## config.mk

```make
export PLATFORM = ihp-sg13g2
export DESIGN_NAME = vga_scan_driver
export DESIGN_NICKNAME = d
export VERILOG_FILES = /design/src/rtl/vga_timing_pkg.sv /design/src/rtl/sync_delay_line.sv /design/src/rtl/vga_scan_driver.sv
export SDC_FILE = /design/constraint.sdc
export NUM_CORES = 1
export LEC_CHECK = 0
export BUFFER_PORTS_ARGS = -buffer_cell sg13g2_buf_2
export CORE_AREA = 25 25 110 113
export CTS_CLUSTER_DIAMETER = 120
export CTS_CLUSTER_SIZE = 6
export DETAILED_ROUTE_END_ITERATION = 12
export DIE_AREA = 0 0 135 138
export GPL_TIMING_DRIVEN = 0
export PLACE_DENSITY = 0.66
export SLEW_MARGIN = 10
export SYNTH_ARGS = -nofsm -noshare
export SYNTH_HDL_FRONTEND = slang
export SYNTH_SLANG_ARGS = --single-unit
export TNS_END_PERCENT = 30
```

## constraint.sdc

```tcl
create_clock -name clk_25m -period 1.7 [get_ports clk_25m]
set_clock_uncertainty 0.1 [all_clocks]
set_input_delay 0.17 -clock clk_25m [delete_from_list [all_inputs] [get_ports clk_25m]]
set_output_delay 0.17 -clock clk_25m [all_outputs]
set_load 0.1 [all_outputs]
```

## src/rtl/vga_timing_pkg.sv

```systemverilog
`default_nettype none
// ============================================================================
// Module      : vga_timing_pkg
// Description : 640x480@60 raster constants, RGB332-to-444 expansion and the
//               VGA_TEST_PATTERN_EN vertical-bar colour function.
// Revision    : 1.0
// ============================================================================
package vga_timing_pkg;

    localparam int H_VISIBLE_DEF    = 640;
    localparam int H_FRONT_DEF      = 16;
    localparam int H_SYNC_DEF       = 96;
    localparam int H_BACK_DEF       = 48;
    localparam int V_VISIBLE_DEF    = 480;
    localparam int V_FRONT_DEF      = 10;
    localparam int V_SYNC_DEF       = 2;
    localparam int V_BACK_DEF       = 33;

    localparam int H_TOTAL_DEF      = H_VISIBLE_DEF + H_FRONT_DEF + H_SYNC_DEF + H_BACK_DEF;
    localparam int V_TOTAL_DEF      = V_VISIBLE_DEF + V_FRONT_DEF + V_SYNC_DEF + V_BACK_DEF;
    localparam int H_SYNC_START_DEF = H_VISIBLE_DEF + H_FRONT_DEF;
    localparam int H_SYNC_END_DEF   = H_SYNC_START_DEF + H_SYNC_DEF - 1;
    localparam int V_SYNC_START_DEF = V_VISIBLE_DEF + V_FRONT_DEF;
    localparam int V_SYNC_END_DEF   = V_SYNC_START_DEF + V_SYNC_DEF - 1;

    typedef struct packed {
        logic [3:0] r;
        logic [3:0] g;
        logic [3:0] b;
    } rgb444_t;

    localparam rgb444_t RGB_BLACK = '0;

    // MSB replication keeps full-scale inputs at full scale (7 -> F, 3 -> F).
    function automatic rgb444_t rgb332_to_444(input logic [7:0] d);
        rgb444_t c;
        c.r = {d[7:5], d[7]};
        c.g = {d[4:2], d[4]};
        c.b = {d[1:0], d[1:0]};
        return c;
    endfunction

    function automatic rgb444_t bar_color(input logic [2:0] k);
        rgb444_t c;
        c.r = {4{k[0]}};
        c.g = {4{k[1]}};
        c.b = {4{k[2]}};
        return c;
    endfunction

endpackage
`default_nettype wire

```

## src/rtl/sync_delay_line.sv

```systemverilog
`default_nettype none
// ============================================================================
// Module      : sync_delay_line
// Description : Parameterised depth/width shift register with per-bit reset
//               value, used to align raster flags with the pixel pipeline.
// Revision    : 1.0
// ============================================================================
module sync_delay_line #(
    parameter int               DEPTH   = 2,
    parameter int               WIDTH   = 3,
    parameter logic [WIDTH-1:0] RST_VAL = '0
) (
    input  logic             clk,
    input  logic             rst,
    input  logic [WIDTH-1:0] din,
    output logic [WIDTH-1:0] dout
);

    logic [DEPTH-1:0][WIDTH-1:0] stage_q;
    logic [DEPTH-1:0][WIDTH-1:0] stage_d;

    always_comb begin
        stage_d    = stage_q;
        stage_d[0] = din;
        for (int i = 1; i < DEPTH; i++) begin
            stage_d[i] = stage_q[i-1];
        end
    end

    always_ff @(posedge clk or posedge rst) begin
        if (rst) begin
            stage_q <= {DEPTH{RST_VAL}};
        end else begin
            stage_q <= stage_d;
        end
    end

    assign dout = stage_q[DEPTH-1];

endmodule
`default_nettype wire

```

## src/rtl/vga_scan_driver.sv

```systemverilog
`default_nettype none
// ============================================================================
// Module      : vga_scan_driver
// Description : VGA raster counters, sync/blank generation and RGB332 pixel
//               output stage aligned to the scene pipeline latency.
//               Define VGA_TEST_PATTERN_EN to replace screen_data with bars.
// Revision    : 1.0
// ============================================================================
module vga_scan_driver
    import vga_timing_pkg::*;
#(
    parameter int H_VISIBLE = H_VISIBLE_DEF,
    parameter int H_FRONT   = H_FRONT_DEF,
    parameter int H_SYNC    = H_SYNC_DEF,
    parameter int H_BACK    = H_BACK_DEF,
    parameter int V_VISIBLE = V_VISIBLE_DEF,
    parameter int V_FRONT   = V_FRONT_DEF,
    parameter int V_SYNC    = V_SYNC_DEF,
    parameter int V_BACK    = V_BACK_DEF,
    parameter int PIPE_DLY  = 2
) (
    input  logic       clk_25m,
    input  logic       rst,
    input  logic [7:0] screen_data,
    output logic [9:0] pixel_x,
    output logic [9:0] pixel_y,
    output logic       frame_start,
    output logic       video_on,
    output logic       hsync,
    output logic       vsync,
    output logic [3:0] vga_r,
    output logic [3:0] vga_g,
    output logic [3:0] vga_b
);

    localparam logic [9:0] H_LAST     = 10'(H_VISIBLE + H_FRONT + H_SYNC + H_BACK - 1);
    localparam logic [9:0] V_LAST     = 10'(V_VISIBLE + V_FRONT + V_SYNC + V_BACK - 1);
    localparam logic [9:0] H_VIS_END  = 10'(H_VISIBLE);
    localparam logic [9:0] V_VIS_END  = 10'(V_VISIBLE);
    localparam logic [9:0] H_SS       = 10'(H_VISIBLE + H_FRONT);
    localparam logic [9:0] H_SE       = 10'(H_VISIBLE + H_FRONT + H_SYNC - 1);
    localparam logic [9:0] V_SS       = 10'(V_VISIBLE + V_FRONT);
    localparam logic [9:0] V_SE       = 10'(V_VISIBLE + V_FRONT + V_SYNC - 1);

    logic [9:0] h_cnt_q, h_cnt_d;
    logic [9:0] v_cnt_q, v_cnt_d;
    logic       frame_start_q, frame_start_d;
    logic       video_on_q, video_on_d;
    logic       hsync_q, hsync_d;
    logic       vsync_q, vsync_d;
    rgb444_t    color_q, color_d;

    logic       w_vis;
    logic       w_hs_n;
    logic       w_vs_n;
    logic [2:0] w_flags_dly;
    rgb444_t    w_pix_color;

    always_comb begin
        h_cnt_d = h_cnt_q + 10'd1;
        v_cnt_d = v_cnt_q;
        if (h_cnt_q == H_LAST) begin
            h_cnt_d = '0;
            v_cnt_d = (v_cnt_q == V_LAST) ? '0 : v_cnt_q + 10'd1;
        end
        // Registered from the next count so the pulse coincides with (0,0).
        frame_start_d = (h_cnt_d == '0) && (v_cnt_d == '0);
    end

    always_ff @(posedge clk_25m or posedge rst) begin
        if (rst) begin
            h_cnt_q       <= '0;
            v_cnt_q       <= '0;
            frame_start_q <= 1'b0;
        end else begin
            h_cnt_q       <= h_cnt_d;
            v_cnt_q       <= v_cnt_d;
            frame_start_q <= frame_start_d;
        end
    end

    assign w_vis  = (h_cnt_q < H_VIS_END) && (v_cnt_q < V_VIS_END);
    assign w_hs_n = !((h_cnt_q >= H_SS) && (h_cnt_q <= H_SE));
    assign w_vs_n = !((v_cnt_q >= V_SS) && (v_cnt_q <= V_SE));

    // PIPE_DLY stages here plus the output register give the full latency.
    sync_delay_line #(
        .DEPTH   (PIPE_DLY),
        .WIDTH   (3),
        .RST_VAL (3'b011)
    ) u_flag_dly (
        .clk  (clk_25m),
        .rst  (rst),
        .din  ({w_vis, w_hs_n, w_vs_n}),
        .dout (w_flags_dly)
    );

`ifdef VGA_TEST_PATTERN_EN
    logic [2:0] w_bar_dly;

    sync_delay_line #(
        .DEPTH   (PIPE_DLY),
        .WIDTH   (3),
        .RST_VAL (3'b000)
    ) u_bar_dly (
        .clk  (clk_25m),
        .rst  (rst),
        .din  (h_cnt_q[9:7]),
        .dout (w_bar_dly)
    );

    assign w_pix_color = bar_color(w_bar_dly);
`else
    assign w_pix_color = rgb332_to_444(screen_data);
`endif

    always_comb begin
        video_on_d = w_flags_dly[2];
        hsync_d    = w_flags_dly[1];
        vsync_d    = w_flags_dly[0];
        color_d    = w_flags_dly[2] ? w_pix_color : RGB_BLACK;
    end

    always_ff @(posedge clk_25m or posedge rst) begin
        if (rst) begin
            video_on_q <= 1'b0;
            hsync_q    <= 1'b1;
            vsync_q    <= 1'b1;
            color_q    <= RGB_BLACK;
        end else begin
            video_on_q <= video_on_d;
            hsync_q    <= hsync_d;
            vsync_q    <= vsync_d;
            color_q    <= color_d;
        end
    end

    assign pixel_x     = h_cnt_q;
    assign pixel_y     = v_cnt_q;
    assign frame_start = frame_start_q;
    assign video_on    = video_on_q;
    assign hsync       = hsync_q;
    assign vsync       = vsync_q;
    assign vga_r       = color_q.r;
    assign vga_g       = color_q.g;
    assign vga_b       = color_q.b;

endmodule
`default_nettype wire

```

==> results of run 1 <==
worst register-to-register path, stage delays in order, from the launching register on:
cell	delay [ns]
sg13g2_dfrbpq_1	0.19
sg13g2_buf_4	0.08
sg13g2_buf_1	0.13
sg13g2_or2_2	0.20
sg13g2_nor4_2	0.16
sg13g2_xnor2_1	0.12
sg13g2_nand4_1	0.13
sg13g2_or4_1	0.19
sg13g2_nor4_2	0.13
per-layer routing:
| metal | vias to the layer above | share of wire | global-route usage |
|---|---|---|---|
| Metal4 | 0 | 0.0053 | 0 |
| Metal2 | 621 | 0.53 | 0.110 |
| Metal1 | 733 | - | - |
| Metal5 | - | 0 | 0 |
| Metal3 | 8 | 0.47 | 0.0793 |
stage by stage:
| stage | cell area (um^2) | hold slack (ns) | setup slack (ns) |
|---|---|---|---|
| 6_report | 3940 | 0.0965 | 0.127 |
| 5_1_grt | 3940 | 0.100 | 0.000269 |
| 4_1_cts | 3940 | 0.0982 | 0.0324 |
| 3_5_place_dp | 3600 | 0.0865 | -0.0345 |
| 3_3_place_gp | 3530 | 0.0852 | 0.0638 |
| 2_1_floorplan | 3120 | 0.0836 | 0.00638 |
worst paths after layout:
check                      slack [ns]                    end  depth (start not counted)               start
setup / recovery                 0.13            frame_start                          8          pixel_x[5]
hold / removal                    0.1                  hsync                          0  u_flag_dly.dout[1]
setup reg to reg                 0.13            frame_start                          8          pixel_x[5]
hold reg to reg                   0.1                  hsync                          0  u_flag_dly.dout[1]
max in group asynchronous        0.57               vga_b[2]                          6                 rst
min in group asynchronous        0.17  u_flag_dly.stage_d[4]                          3                 rst
power by group:
part / internal (mW) / switching, mW
clock: 0.230 / 0.200
sequential: 1.19 / 0.00230
combinational: 0.0291 / 0.0697
total: 1.45 / 0.272
cell type report:
cell class,count,area [um^2],share of cell area
clock buffers,14,167,0.0423
plain buffers,7,81.6,0.0207
multi-input cells,103,1110,0.281
inverters,12,65.3,0.0166
clock inverters,2,10.9,0.00276
repair buffers,64,633,0.161
flip-flops and latches,38,1880,0.476
sequential cells by signal, summed over array words and instances (netlist names):
name,count
vga_b,2
video_on,1
vga_r,3
u_flag_dly.stage_d,3
u_flag_dly.dout,3
vga_g,3
pixel_x,10
vsync,1
pixel_y,10
hsync,1
frame_start,1
cells in the final DEF (no fill, tap or decap), drive strengths merged, types with 4 or more instances in the layout:
cell / instances
nand3: 13
nand2: 12
nor4: 5
o21ai: 7
nor2: 4
dlygate4sd3: 8
dfrbpq: 38
or2: 6
inv: 14
xnor2: 10
nand3b: 5
buf: 77
and2: 10
nor3: 4
nand4: 6
timing repair:
item / CTS / global route
cloned: 0 / 0
setup buffers: 1 / 0
pin swaps: 0 / 3
gates resized for setup: 2 / 3
hold buffers: 8 / 0
setup endpoints to repair: 1 / 1
hold endpoints to repair: 8 / 0
Yosys cell counts:
cell type / number
sg13g2_dfrbpq_1: 38
sg13g2_nand3_1: 13
sg13g2_inv_1: 12
sg13g2_nand2_1: 12
sg13g2_and2_1: 10
sg13g2_xnor2_1: 10
sg13g2_o21ai_1: 7
sg13g2_nand4_1: 6
sg13g2_nand3b_1: 5
sg13g2_buf_1: 4
sg13g2_nor2_1: 4
sg13g2_nor3_1: 4
sg13g2_or2_1: 4
sg13g2_a21oi_1: 3
sg13g2_a22oi_1: 3
sg13g2_nand2b_1: 3
sg13g2_nor4_1: 3
sg13g2_xor2_1: 3
sg13g2_and4_1: 2
sg13g2_buf_4: 2
sg13g2_nor4_2: 2
sg13g2_or2_2: 2
sg13g2_or4_1: 2
sg13g2_a21o_1: 1
sg13g2_and3_1: 1
sg13g2_buf_8: 1
sg13g2_mux2_1: 1
sg13g2_or3_1: 1
sg13g2_or4_2: 1
kinds of logic after synthesis:
group                     after synthesis
muxes                                   1
DFF                                    38
AOI/OAI and AO/OA                      14
and+or+nand+nor                        75
buffers and inverters                  19
xor gates and xnor gates               13
==> results_dict.tcl, run 1 <==
set metrics [dict create \
    outcome "complete, no violations" \
    clk_pin_slew_ns 0.04 \
    slew-limit-headroom 0.887 \
    pin_count_of_the_biggest_net_entering_global_routing 9 \
    areaGrowthSynthToFinish_pct 27.1 \
    fanout_violations 0 \
    ctsHtreeMaxLevel 3 \
    vias 1362 \
    tightestPinTransition_ns 0.284 \
    post_synth_xor_area_fraction 0.0608 \
    layout_filler_cell_count 393 \
    timing.max_cap.violations 0 \
    worst_ep_required_time_ns 1.68 \
    post_route_cells_drive_above_1_share 0.313 \
    drt_wl_total_um 6180 \
    routedLengthmetal2_um 3250 \
    dominant_combinational_cell_family_by_area_after_synthesis "simple AND/OR/NAND/NOR gates" \
    antenna_cells 0 \
    post_synth_main_area_contributors "sg13g2_dfrbpq_1, sg13g2_xnor2_1, sg13g2_nand3_1" \
    yosys_warnings 1 \
    worst_ep_arrival_time_ns 1.55 \
    stdcell_count 240 \
    cpMaxStageDelayCell "sg13g2_or2_2" \
    final_antenna_net_count 0 \
    crit_path_max_incr_delay_ns 0.20 \
    rsz_0062_raised_after_global_routing "no" \
    grt-ovfl-total 0 \
    timing.critical_path.buf_inv 2 \
    std_cell_rows 22 \
    grt_pass1_wl_um 9430 \
    die_area_mm2 0.0186 \
    detail_route.first_pass.iterations 4 \
    critPathLaunchType "flop" \
    final-setup-viol-count 0 \
    grt_usage 0.0467 \
    fp.dieH_um 138 \
    final_period_utilization 0.926 \
    tritoncts "built" \
    irDropWorstVdd_uv 2830 \
    dr_wl_metal4_um 33 \
    io-pin-count 46 \
    ys_seq_area_frac 0.600 \
    clkLatencyLatePin_ns 0.22 \
    wire_per_inst_um 25.7 \
    cts_root_buf "sg13g2_buf_4" \
    yosys.cell_types.count 29 \
    post_synth.cell_area_avg_um2 19.4 \
    critPathMaxFanout 8 \
    floorplan.die.width_um 135 \
    grt_antenna_before_repair 0 \
    number_of_synthesized_register_bits 38 \
    synth-compound-area-share 0.0438 \
    cp_cell_sequence "buf_4 > buf_1 > or2_2 > nor4_2 > xnor2_1 > nand4_1 > or4_1 > nor4_2" \
    number_of_tap_instances 0 \
    critPathKind "reg2reg" \
    syn-instance-count 160 \
    synth_simple_gate_area_share 0.242 \
    gpl_wtd_cong 0.574 \
    cts_buffers 9 \
    vias_per_cell 5.68 \
    fin_total_pwr_mw 1.72 \
    powerDensity_mw_per_mm2 437 \
    cpLargestDelayFamily "simple AND/OR/NAND/NOR gates" \
    place.detailed.hpwl_um 4740 \
    slew_violations 0 \
    postSynthNetCount 170 \
    synth_largest_type_area_fraction 0.600 \
    hold_viol 0 \
    finalCriticalPeriod_ns 1.57 \
    clk_path_buf_depth 2 \
    dr_wl_metal3_um 2890 \
    synthMuxAreaShare 0.00585 \
    initialDrtViolationCount 95 \
    start_util 0.442 \
    post-route-util 0.561 \
    cp_common_cell "sg13g2_nor4_2" \
    syn_area_mm2 0.00310 \
    worst_setup_path_end_kind "flop" \
    setup_tns_ns 0 \
    drc 0 \
    place_inst 215 \
    min-delay-path-class "reg2reg" \
    design.final.nets 245 \
    synth_largest_area_cell "sg13g2_dfrbpq_1" \
    floorplan.core_area_mm2 0.00703 \
    io_buffer_count 45 \
    static-leakage-power_nw 214 \
    cts.sink_count 38 \
    maximum_achievable_frequency_mhz 636 \
    grt_pass1_vias 1414 \
]
(Power assumes the default switching activity.)
==> run 2, diff against run 1 <==
--- a/config.mk
+++ b/config.mk
@@ -6,13 +6,13 @@
 export NUM_CORES = 1
 export LEC_CHECK = 0
 export BUFFER_PORTS_ARGS = -buffer_cell sg13g2_buf_2
-export CORE_AREA = 25 25 110 113
+export CORE_AREA = 25 25 103 106
 export CTS_CLUSTER_DIAMETER = 120
 export CTS_CLUSTER_SIZE = 6
 export DETAILED_ROUTE_END_ITERATION = 12
-export DIE_AREA = 0 0 135 138
+export DIE_AREA = 0 0 128 131
 export GPL_TIMING_DRIVEN = 0
-export PLACE_DENSITY = 0.66
+export PLACE_DENSITY = 0.77
 export SLEW_MARGIN = 10
 export SYNTH_ARGS = -nofsm -noshare
 export SYNTH_HDL_FRONTEND = slang
==> results_dict.tcl, run 2 (synthesis results as in run 1) <==
set metrics [dict create \
    final_period_utilization 0.935 \
    hold_viol 0 \
    fp.dieH_um 131 \
    clk_pin_slew_ns 0.04 \
    vias_per_cell 5.72 \
    layout_common_cells "sg13g2_buf_2, sg13g2_dfrbpq_1, sg13g2_buf_1" \
    detail_route.first_pass.iterations 4 \
    cpLargestDelayFamily "simple AND/OR/NAND/NOR gates" \
    design.final.nets 244 \
    cts_buffers 9 \
    vias 1366 \
    most_common_library_cell_in_the_layout_ignoring_fill_and_taps "sg13g2_buf_2" \
    routedLengthmetal2_um 3200 \
    critPathMaxFanout 8 \
    fanout_violations 0 \
    areaGrowthSynthToFinish_pct 26.7 \
    wire_per_inst_um 24.5 \
    place.detailed.hpwl_um 4290 \
    cp_common_cell "sg13g2_nor4_2" \
    critPathLaunchType "flop" \
    slew-limit-headroom 0.902 \
    irDropWorstVdd_uv 1890 \
    critPathKind "reg2reg" \
    drc 0 \
    ctsHtreeMaxLevel 3 \
    cpMaxStageDelayCell "sg13g2_or4_1" \
    floorplan.die.width_um 128 \
    drt_wl_total_um 5850 \
    maximum_achievable_frequency_mhz 629 \
    timing.max_cap.violations 0 \
    final_antenna_net_count 0 \
    die_area_mm2 0.0168 \
    r2r_slack_ns 0.11 \
    top_metal_used "Metal4" \
    cp_cell_sequence "buf_8 > buf_2 > nand3b_1 > buf_4 > nor4_2 > xnor2_1 > nand4_1 > or4_1 > nor4_2" \
    min-delay-path-class "reg2reg" \
    start_util 0.506 \
    hold_path.startpoint "u_flag_dly.dout[0]" \
    dr_wl_metal4_um 112 \
    antenna_cells 0 \
    timing.critical_path.buf_inv 3 \
    clk_path_buf_depth 2 \
    io-pin-count 46 \
    tightestPinTransition_ns 0.245 \
    worst_setup_path_startpoint "pixel_x[6]" \
    cts.sink_count 38 \
    worst_ep_arrival_time_ns 1.57 \
    worst-path-stages 9 \
    post-route-worst-setup-slack_ns 0.111 \
    outcome "complete, no violations" \
    dr_wl_metal3_um 2540 \
    initialDrtViolationCount 131 \
    grt_usage 0.0477 \
    powerDensity_mw_per_mm2 437 \
    timing.critical_path.to "frame_start" \
    cts_root_buf "sg13g2_buf_4" \
    finalCriticalPeriod_ns 1.59 \
    r2r_cells 9 \
    clkLatencyLatePin_ns 0.22 \
    final-setup-viol-count 0 \
    tritoncts "built" \
    stdcell_count 239 \
    critical_path.reg2reg.startpoint "pixel_x[6]" \
    floorplan.core_area_mm2 0.00613 \
    post_route_cells_drive_above_1_share 0.314 \
    pin_count_of_the_biggest_net_entering_global_routing 9 \
    std_cell_rows 21 \
    grt-ovfl-total 0 \
    worst_setup_path_end_kind "flop" \
    place_ws_ns 0.0327 \
    place_inst 214 \
    slew_violations 0 \
    worst_ep_required_time_ns 1.68 \
    number_of_tap_instances 0 \
    io_buffer_count 45 \
    grt_pass1_wl_um 8780 \
    regToRegEndpoint "frame_start" \
    static-leakage-power_nw 167 \
    gpl_wtd_cong 0.579 \
    crit_path_max_incr_delay_ns 0.24 \
    grt_pass1_vias 1353 \
    grt_antenna_before_repair 0 \
]
-- run 2: cell count changes in the layout (fill, tap and decap cells not counted), sizes merged --
| cell | before | now |
|---|---|---|
| buf | 77 | 76 |
-- run 2: worst min path at each step --
| stage | end | depth (start not counted) |
|---|---|---|
| final | vsync | 0 |
| after global routing | u_flag_dly.dout[1] | 0 |
| after CTS | vga_g[1] | 2 |
| after detailed placement | vsync | 0 |
| after global placement | u_flag_dly.dout[0] | 0 |
| after floorplan | hsync | 0 |
-- run 2: layout make-up --
type,instances,area [um^2]
clock buffer,14,167
fill,291,2200
buffer,7,81.6
sequential,38,1880
multi-input combinational,103,1110
clock inverter,2,10.9
inverter,12,65.3
timing repair buffer,63,622
-- run 2: power by group --
part | total [mW] | switching, mW | internal [mW]
Combinational | 0.0985 | 0.0697 | 0.0287
Sequential | 1.19 | 0.00193 | 1.19
Clock | 0.426 | 0.195 | 0.230
-- run 2: worst register-to-register path: stages (launching register included) --
cell and delay, ns:
sg13g2_dfrbpq_1 0.19, sg13g2_buf_8 0.08, sg13g2_buf_2 0.11, sg13g2_nand3b_1 0.12, sg13g2_buf_4 0.11, sg13g2_nor4_2 0.14
sg13g2_xnor2_1 0.12, sg13g2_nand4_1 0.12, sg13g2_or4_1 0.24, sg13g2_nor4_2 0.13
-- run 2: routing by layer --
metal | vias to the layer above | GRT usage
Metal5 | - | 0
Metal1 | 732 | -
Metal4 | 0 | 0
Metal3 | 27 | 0.0744
Metal2 | 607 | 0.121
-- run 2: timing repair --
item | in CTS | in global routing
resized for setup | 0 | 4
hold buffers | 5 | 3
endpoints found under the setup margin | 0 | 7
setup buffers | 0 | 1
hold endpoints to repair | 5 | 3
-- run 2: per-stage QoR --
stage / total power [mW] / cell area, um^2 / utilization / hold WS [ns] / TNS [ns]
after CTS: 1.73 / 3850 / 0.628 / 0.00237 / 0
after global routing: 1.77 / 3930 / 0.641 / 0.0999 / -0.00627
after floorplan: 1.27 / 3120 / - / 0.0836 / 0
after global placement: 1.29 / 3530 / 0.575 / 0.0847 / 0
after detailed placement: 1.29 / 3590 / 0.585 / 0.0842 / 0
final: 1.72 / 3930 / 0.641 / 0.0940 / 0
